===== src/rtl/exc_pkg.sv =====
// Shared exception-code definitions and the oldest-wins merge used by the
// exception-tracking pipeline.
package exc_pkg;

    localparam int EXC_EW = 5;
    localparam int EXC_MW = 16;  // widest code the merge helper handles

    localparam logic [EXC_EW-1:0] EXC_NONE = 5'd0;
    localparam logic [EXC_EW-1:0] EXC_ADEL = 5'd4;
    localparam logic [EXC_EW-1:0] EXC_ADES = 5'd5;
    localparam logic [EXC_EW-1:0] EXC_SYS  = 5'd8;
    localparam logic [EXC_EW-1:0] EXC_RI   = 5'd10;
    localparam logic [EXC_EW-1:0] EXC_OV   = 5'd12;

    // An already-recorded code wins over a newly detected one.
    function automatic logic [EXC_MW-1:0] exc_merge(input logic [EXC_MW-1:0] a,
                                                    input logic [EXC_MW-1:0] b);
        return (a != '0) ? a : b;
    endfunction

endpackage


===== src/rtl/exc_slot.sv =====
// One tracked pipeline slot: valid, PC and exception code with clear/load/hold.
module exc_slot
    import exc_pkg::*;
#(
    parameter int AW = 32,
    parameter int EW = EXC_EW
) (
    input  logic          clk,
    input  logic          rst_n,
    input  logic          clr,
    input  logic          ld,
    input  logic          d_v,
    input  logic [AW-1:0] d_pc,
    input  logic [EW-1:0] d_code,
    output logic          v,
    output logic [AW-1:0] pc,
    output logic [EW-1:0] code
);

    always_ff @(posedge clk or negedge rst_n) begin
        if (!rst_n) begin
            v    <= 1'b0;
            pc   <= '0;
            code <= '0;
        end else if (clr) begin
            v    <= 1'b0;
            code <= '0;
        end else if (ld) begin
            v    <= d_v;
            pc   <= d_pc;
            code <= d_v ? d_code : '0;
        end
    end

endmodule


===== src/rtl/exc_pipe_tracker.sv =====
// Carries PC and exception code through STAGES slots and hands the surviving
// exception at the last slot to CP0 over a req/ack handshake.
module exc_pipe_tracker
    import exc_pkg::*;
#(
    parameter int STAGES = 4,
    parameter int EW     = EXC_EW,
    parameter int AW     = 32,
    parameter int CW     = 16
) (
    input  logic                 clk,
    input  logic                 rst_n,
    input  logic                 stall,
    input  logic                 flush,
    input  logic                 in_valid,
    input  logic [AW-1:0]        in_pc,
    input  logic [EW-1:0]        in_exc,
    input  logic [STAGES*EW-1:0] stage_exc,
    output logic                 exc_req,
    output logic [EW-1:0]        exc_code,
    output logic [AW-1:0]        exc_pc,
    input  logic                 exc_ack,
    output logic                 busy,
    output logic [CW-1:0]        exc_cnt
);

    localparam int L = STAGES - 1;

    logic [STAGES-1:0]         v, d_v, clr;
    logic [STAGES-1:0][AW-1:0] pc, d_pc;
    logic [STAGES-1:0][EW-1:0] code, d_code, merged;
    logic                      capture, ack_done, adv;

    // Codes detected by an empty slot are dropped here.
    for (genvar s = 0; s < STAGES; s++) begin : g_merge
        assign merged[s] = v[s] ?
            EW'(exc_merge(EXC_MW'(code[s]), EXC_MW'(stage_exc[s*EW +: EW]))) : '0;
    end

    assign capture  = !exc_req && !flush && v[L] && (merged[L] != '0);
    assign ack_done = exc_req && exc_ack;
    // Capture freezes the younger slots for the edge on which it happens.
    assign adv      = !stall && !flush && !exc_req && !capture;

    for (genvar s = 0; s < STAGES; s++) begin : g_slot
        if (s == 0) begin : g_head
            assign d_v[s]    = in_valid;
            assign d_pc[s]   = in_pc;
            assign d_code[s] = in_exc;
        end else begin : g_body
            assign d_v[s]    = v[s-1];
            assign d_pc[s]   = pc[s-1];
            assign d_code[s] = merged[s-1];
        end
        assign clr[s] = flush || ack_done || ((s == L) && capture);

        exc_slot #(.AW(AW), .EW(EW)) u_slot (
            .clk    (clk),
            .rst_n  (rst_n),
            .clr    (clr[s]),
            .ld     (adv),
            .d_v    (d_v[s]),
            .d_pc   (d_pc[s]),
            .d_code (d_code[s]),
            .v      (v[s]),
            .pc     (pc[s]),
            .code   (code[s])
        );
    end

    always_ff @(posedge clk or negedge rst_n) begin
        if (!rst_n) begin
            exc_req  <= 1'b0;
            exc_code <= '0;
            exc_pc   <= '0;
            exc_cnt  <= '0;
        end else if (capture) begin
            exc_req  <= 1'b1;
            exc_code <= merged[L];
            exc_pc   <= pc[L];
        end else if (ack_done) begin
            exc_req <= 1'b0;
            if (exc_cnt != '1) exc_cnt <= exc_cnt + 1'b1;
        end
    end

    assign busy = exc_req;

endmodule


===== config.mk =====
export PLATFORM = ihp-sg13g2
export DESIGN_NAME = exc_pipe_tracker
export DESIGN_NICKNAME = d
export VERILOG_FILES = /design/src/rtl/exc_pkg.sv /design/src/rtl/exc_slot.sv /design/src/rtl/exc_pipe_tracker.sv
export SDC_FILE = /design/constraint.sdc
export NUM_CORES = 1
export LEC_CHECK = 0
export BUFFER_PORTS_ARGS = -buffer_cell sg13g2_buf_4
export CAP_MARGIN = 15
export CORE_UTILIZATION = 45
export CTS_CLUSTER_DIAMETER = 120
export DETAILED_ROUTE_END_ITERATION = 8
export PLACE_DENSITY = 0.68
export SETUP_SLACK_MARGIN = 0.5
export SYNTH_ARGS = -nofsm -noshare
export SYNTH_HDL_FRONTEND = slang
export SYNTH_SLANG_ARGS = --single-unit

===== constraint.sdc =====
create_clock -name clk -period 2.5 [get_ports clk]
set_input_delay 0.25 -clock clk [delete_from_list [all_inputs] [get_ports clk]]
set_output_delay 0.25 -clock clk [all_outputs]
set_load 0.005 [all_outputs]

==> flow_summary.yaml, run 1 <==
critical_path:
  worst_setup_path_start_kind: "flip-flop"
  arrival_ns: 1.99
  reg2reg_slack_ns: 0.68
  worstSetupPathType: "reg -> reg"
  r2r_cells: 7
  cp_max_fo: 8
  crit_path_end_kind: "flip-flop"
  r2r-end: "g_slot[2].u_slot.pc[5]$_DFFE_PN0P_"
  crit_required_ns: 2.67
  timing.rr.start: "g_slot[3].u_slot.code[1]$_DFFE_PN0P_"
timing:
  skew_ns: 0.00703
  tightest_slew_ns: 0.344
  period_share_pct: 72.8
  fanout_violations: 0
  tns_ns: 0
  setup_slack_ns: 0.679
  hold_violations: 0
  finalSetupViolCount: 0
  slew_headroom_pct: 86.3
  min_period_ns: 1.82
  fin_hold_ws_ns: 0.118
  max_freq_mhz: 549
  drv_slew: 0
  rsz0062_at_grt: "no"
place:
  dp_slack_ns: 0.639
  placed_cell_area_sq_um: 17200
  io_buffer_count: 117
  place_congestion: 0.499
  post-dp-hpwl_microns: 18100
synth:
  synth.most_common_cell: "dfrbpq_1"
  synth_nets: 657
  synth.avg_cell_area_sq_um: 26.5
  syn_inst: 594
  synth_largest_area_cell: "dfrbpq_1"
  ys_ff_latch: 206
  yosysSeqAreaShare_pct: 64.0
  synth_common_cells: "dfrbpq_1, mux2_1, a21oi_1"
  yosys.cell_types.count: 33
  synth_top_area_share_pct: 64.0
  netlist_top_cells_area: "dfrbpq_1, mux2_1, buf_16, a21oi_1, a21o_1"
  ys.warnings.count: 1
  synth_flop_cell: "dfrbpq_1"
  syn_area_sq_um: 15800
cells_and_area:
  finalNetCount: 845
  area_growth_pct: 17.8
  num_antenna_cells: 0
  final_cell_area_sq_um: 18600
  drive_gt1_share_pct: 20.8
detailed_routing:
  drtIter0Drc: 213
  num_vias: 5098
  wl_per_cell_microns: 30.3
  dr_wl_metal3_microns: 10600
  route.detailed.drc: 0
  metal2_length_microns: 12800
  totalWireLength_microns: 23800
  first_pass_iters: 4
  viasPerCell: 6.51
  ant_nets: 0
  metal4WireLength_microns: 296
clock_network:
  cts_resized: 0
  cts_tree: "built"
  clkSlewWorstSetupHoldPaths_ns: 0.03
  cts.sink_count: 206
  hold_buffers: 0
  cts_buffers: 31
  root_buffer: "buf_8"
  clock_latency_ns: 0.30
  cts.path.max_buffers: 3
  cts_setup_buffers: 0
  htreeDepth: 2
die:
  ioPinCount: 118
  rows: 49
  die_x_microns: 222
  start_util_pct: 45.6
  dieHeight_microns: 222
  dieArea_sq_um: 49400
  tapCellCount: 0
  core_sq_um: 34600
outcome:
  status: "complete, no violations"
power_and_ir_drop:
  total_power_mw: 9.07
  ir_worst_vdd_uv: 4330
  p_leak_nw: 1160
  p_per_area_nw_per_um2: 488
grt:
  grt_max_degree: 9
  grt.overflow.total: 0
  grt_pass1_wl_microns: 37600
  antenna_found_initial: 0
  grt_usage_pct: 6.42
  grt_pass1_vias: 5538
worst_hold_path:
  hold_class: "in -> reg"
  whs_endpoint: "g_slot[3].u_slot.v$_DFFE_PN0P_"
  worstHoldStart: "flush"
  hold_depth: 2
flow_run:
  cap_violations: 0
## state kept, by name, indices dropped and copies added (netlist names)
register and flops:
g_slot.u_slot.code 20, exc_code 5, g_slot.u_slot.pc 128, exc_cnt 16, exc_pc 32, busy 1, g_slot.u_slot.v 4
## per-stage QoR
| stage | util, % | std cells |
|---|---|---|
| CTS | 53.7 | 783 |
| global placement | 49.6 | 748 |
| detailed placement | 49.7 | 749 |
| floorplan | - | 594 |
| global route | 53.7 | 783 |
| finish | 53.7 | 783 |
## critical path: stages, from the launching register on
cell	delay (ns)
dfrbpq_1	0.23
nor4_2	0.19
nand4_1	0.35
nand2_2	0.24
buf_4	0.18
buf_1	0.09
buf_1	0.20
mux2_1	0.21
## area by class of cell
class                      instances  area [sq um]
fill                            1741         16000
sequential                       206         10100
multi-input combinational        333          4720
timing repair buffer             188          2240
clock buffer                      33          1390
inverter                          22           120
clock inverter                     1          7.26
## worst max-delay path by stage
stage	startpoint	endpoint	cells past startpoint
final	g_slot[3].u_slot.code[1]$_DFFE_PN0P_	g_slot[2].u_slot.pc[5]$_DFFE_PN0P_	7
after global routing	g_slot[3].u_slot.code[1]$_DFFE_PN0P_	g_slot[0].u_slot.pc[4]$_DFFE_PN0P_	7
after CTS	g_slot[3].u_slot.code[1]$_DFFE_PN0P_	g_slot[2].u_slot.pc[5]$_DFFE_PN0P_	7
after detailed placement	stage_exc[17]	g_slot[0].u_slot.pc[3]$_DFFE_PN0P_	8
after global placement	stage_exc[17]	g_slot[3].u_slot.pc[20]$_DFFE_PN0P_	7
after floorplan	flush	g_slot[1].u_slot.pc[0]$_DFFE_PN0P_	8
## power by group
| group | internal (mW) | switching, mW |
|---|---|---|
| Clock | 1.77 | 0.902 |
| Sequential | 5.43 | 0.261 |
| Combinational | 0.500 | 0.208 |
| Total | 7.69 | 1.37 |
## cells in the final DEF, fill, tap and decap left out, drive strengths merged
cell type and count:
o21ai 13, a21o 19, dfrbpq 206, or4 1, or2 2, a221oi 10, nand3b 1, nor3 12
nand2b 4, xor2 4, and2 1, a22oi 6, a21oi 29, nor4 9, nor2b 6, inv 23
nand2 22, xnor2 2, and4 1, nand3 13, mux2 163, nor2 9, buf 221, and3 1
nand4 5
## logic make-up (layout without fill, tap and decap cells)
logic type      Yosys count  after routing  synth area share (%)
compound gates           77             77                  5.28
xor+xnor                  6              6                 0.552
buf+inv                  55            244                  6.05
flops                   206            206                  64.0
mux                     163            163                  18.8
simple gates             87             87                  5.35
## metal layers
metal | share of wire [%] | vias up | global-route usage [%]
Metal1 | - | 2673 | -
Metal2 | 54 | 2355 | 15.8
Metal3 | 45 | 70 | 10.4
Metal4 | 1.2 | 0 | 0
Metal5 | 0 | - | 0
Power figures use the tool's default switching activity.
==> run 2, diff against run 1 <==
--- a/config.mk
+++ b/config.mk
@@ -5,6 +5,7 @@
 export SDC_FILE = /design/constraint.sdc
 export NUM_CORES = 1
 export LEC_CHECK = 0
+export ABC_AREA = 1
 export BUFFER_PORTS_ARGS = -buffer_cell sg13g2_buf_4
 export CAP_MARGIN = 15
 export CORE_UTILIZATION = 45
==> constraint.sdc (replaced) <==
create_clock -name clk -period 1.76 [get_ports clk]
set_input_delay 0.176 -clock clk [delete_from_list [all_inputs] [get_ports clk]]
set_output_delay 0.176 -clock clk [all_outputs]
set_load 0.005 [all_outputs]
==> flow_summary.yaml, run 2 <==
critical_path:
  worstSetupPathType: "reg -> reg"
  worst_setup_path_start_kind: "flip-flop"
  crit_path_end_kind: "flip-flop"
  reg2reg_slack_ns: 0.24
  setup.worst_path.end: "g_slot[3].u_slot.pc[13]$_DFFE_PN0P_"
  r2r-end: "g_slot[3].u_slot.pc[13]$_DFFE_PN0P_"
  cp_max_fo: 7
  crit_required_ns: 1.92
  arrival_ns: 1.68
  timing.rr.start: "g_slot[3].u_slot.code[3]$_DFFE_PN0P_"
  crit_path_start: "g_slot[3].u_slot.code[3]$_DFFE_PN0P_"
  r2r_cells: 17
timing:
  fin_hold_ws_ns: 0.0392
  finalSetupViolCount: 0
  hold_violations: 0
  period_share_pct: 86.3
  tns_ns: 0
  setup_slack_ns: 0.241
  skew_ns: 0.00510
  tightest_slew_ns: 0.232
  fanout_violations: 0
  max_freq_mhz: 658
  drv_slew: 0
  slew_headroom_pct: 90.7
  min_period_ns: 1.52
  rsz0062_at_grt: "yes"
power_and_ir_drop:
  p_per_area_nw_per_um2: 542
  p_clk_share_pct: 31.6
  sequentialPowerShare_pct: 60.2
  ir_worst_vdd_uv: 5920
  p_sw_share_pct: 15.5
  comb_power_share_pct: 8.2
  power_switching_mw: 1.86
  internal-power_mw: 10.1
  p_leak_nw: 951
synth:
  synth.most_common_cell: "dfrbpq_1"
  yosysSeqAreaShare_pct: 65.8
  synth_nets: 830
  netlist_top_cells_area: "dfrbpq_1, mux2_1, o21ai_1, nand2_1, inv_1"
  synth_largest_area_cell: "dfrbpq_1"
  synth_top_area_share_pct: 65.8
  synth_flop_cell: "dfrbpq_1"
  syn_inst: 767
  yosys.cell_types.count: 25
  synth.avg_cell_area_sq_um: 20.0
  ys.warnings.count: 1
  syn_area_sq_um: 15300
  synth_common_cells: "dfrbpq_1, nand2_1, inv_1"
  ys_ff_latch: 206
cells_and_area:
  drive_gt1_share_pct: 39.2
  final_cell_mix: "dfrbpq_1, buf_4, inv_1"
  area_growth_pct: 44.0
  num_antenna_cells: 0
  largest_reg_flops: 128
  post-route-util_pct: 66.1
  final_common_cell: "dfrbpq_1"
  top_register: "g_slot.u_slot.pc"
  finalNetCount: 1103
  reg.largest.list: "g_slot.u_slot.pc x128, exc_pc x32, g_slot.u_slot.code x20"
grt:
  grt_usage_pct: 6.91
  grt_max_degree: 9
  grt.overflow.total: 0
  antenna_found_initial: 0
  grt_pass1_vias: 6307
  grt_pass1_wl_microns: 40400
clock_network:
  htreeDepth: 2
  root_buffer: "buf_8"
  cts.sink_count: 206
  clock_latency_ns: 0.29
  cts.path.max_buffers: 3
  hold_buffers: 0
  cts_tree: "built"
  clkSlewWorstSetupHoldPaths_ns: 0.03
  cts_buffers: 31
flow_run:
  cap_violations: 0
detailed_routing:
  num_vias: 5744
  drtIter0Drc: 197
  totalWireLength_microns: 24800
  ant_nets: 0
  metal2_length_microns: 14400
  wl_per_cell_microns: 23.9
  viasPerCell: 5.52
  metal4WireLength_microns: 221
  route.detailed.drc: 0
  highest_layer: "Metal5"
  dr_wl_metal3_microns: 10200
  first_pass_iters: 4
worst_hold_path:
  hold_depth: 2
  hold_class: "in -> reg"
die:
  ioPinCount: 118
  tapCellCount: 0
  start_util_pct: 45.9
  dieHeight_microns: 220
  die_x_microns: 220
  core_sq_um: 33400
  dieArea_sq_um: 48200
  rows: 48
place:
  dp_slack_ns: 0.0680
  place_congestion: 0.514
  io_buffer_count: 117
  post-dp-hpwl_microns: 17300
outcome:
  status: "complete, no violations"
## run 2: cell count changes in the layout (fill, tap and decap cells not counted), sizes merged, moves of 6 or more
cell,previous run,this run
buf,221,312
mux2,163,72
nand2,22,113
inv,23,92
o21ai,13,80
nor2,9,53
a21oi,29,51
a21o,19,4
a221oi,10,0
nor4,9,1
a22oi,6,0
nand3,13,19
nor2b,6,12
## run 2: cell type report
type                       instances  area [sq um]
clock buffer                      33          1390
multi-input combinational        431          4920
inverter                          91           510
fill                            1442         11300
sequential                       206         10100
timing repair buffer             279          5170
clock inverter                     1          7.26
## run 2: routing by layer
layer / up-vias / GRT usage (%)
Metal1: 3220 / -
Metal2: 2480 / 17.8
Metal3: 42 / 10.6
Metal4: 2 / 0
Metal5: - / 0
## run 2: timing repair
action / CTS / global route
setup endpoints to repair: 200 / 206
resized for setup: 289 / 49
setup buffers: 50 / 15
pin swaps: 19 / 18
## run 2: worst max-delay path, stage by stage, from the launching register on
cell and delay (ns):
dfrbpq_2 0.18, inv_2 0.03, nand2_2 0.03, nor4_2 0.03, buf_2 0.10, nand2_1 0.04, nand2b_1 0.08, nor2_2 0.06
nand4_1 0.11, nand2_2 0.07, nand2_2 0.08, buf_8 0.11, buf_8 0.07, buf_16 0.08, buf_8 0.08, buf_16 0.08
buf_16 0.07, o21ai_1 0.08
## run 2: metrics by stage
stage                     total power, mW  area [sq um]  instances
after global placement               7.84         17500        942
after detailed placement             7.87         17500        942
after global routing                 12.3         22100       1041
final                                12.0         22100       1041
after CTS                            12.0         21700       1026
after floorplan                      7.60         15700        767
## run 2: worst min path at each step
stage,end,startpoint
CTS,busy$_DFFE_PN0P_,exc_ack
finish,busy$_DFFE_PN0P_,exc_ack
global placement,g_slot[3].u_slot.pc[15]$_DFFE_PN0P_,g_slot[3].u_slot.pc[15]$_DFFE_PN0P_
global route,busy$_DFFE_PN0P_,exc_ack
detailed placement,g_slot[3].u_slot.pc[11]$_DFFE_PN0P_,g_slot[3].u_slot.pc[11]$_DFFE_PN0P_
floorplan,busy$_DFFE_PN0P_,exc_ack
## run 2: logic make-up after synthesis
group           Yosys count  share of synthesized area, %
compound gates          135                          8.08
xor+xnor                  8                         0.757
buf+inv                 130                          5.35
flops                   206                          65.8
mux                      72                          8.51
simple gates            216                          11.5
## run 2: power by group through the flow
stage          sequential [mW]  combinational [mW]  clock [mW]
2_1_floorplan             7.17               0.421           0
3_3_place_gp              7.21               0.629           0
5_1_grt                   7.25                1.07        4.00
3_5_place_dp              7.23               0.648           0
6_report                  7.21               0.981        3.78
4_1_cts                   7.20               0.944        3.85
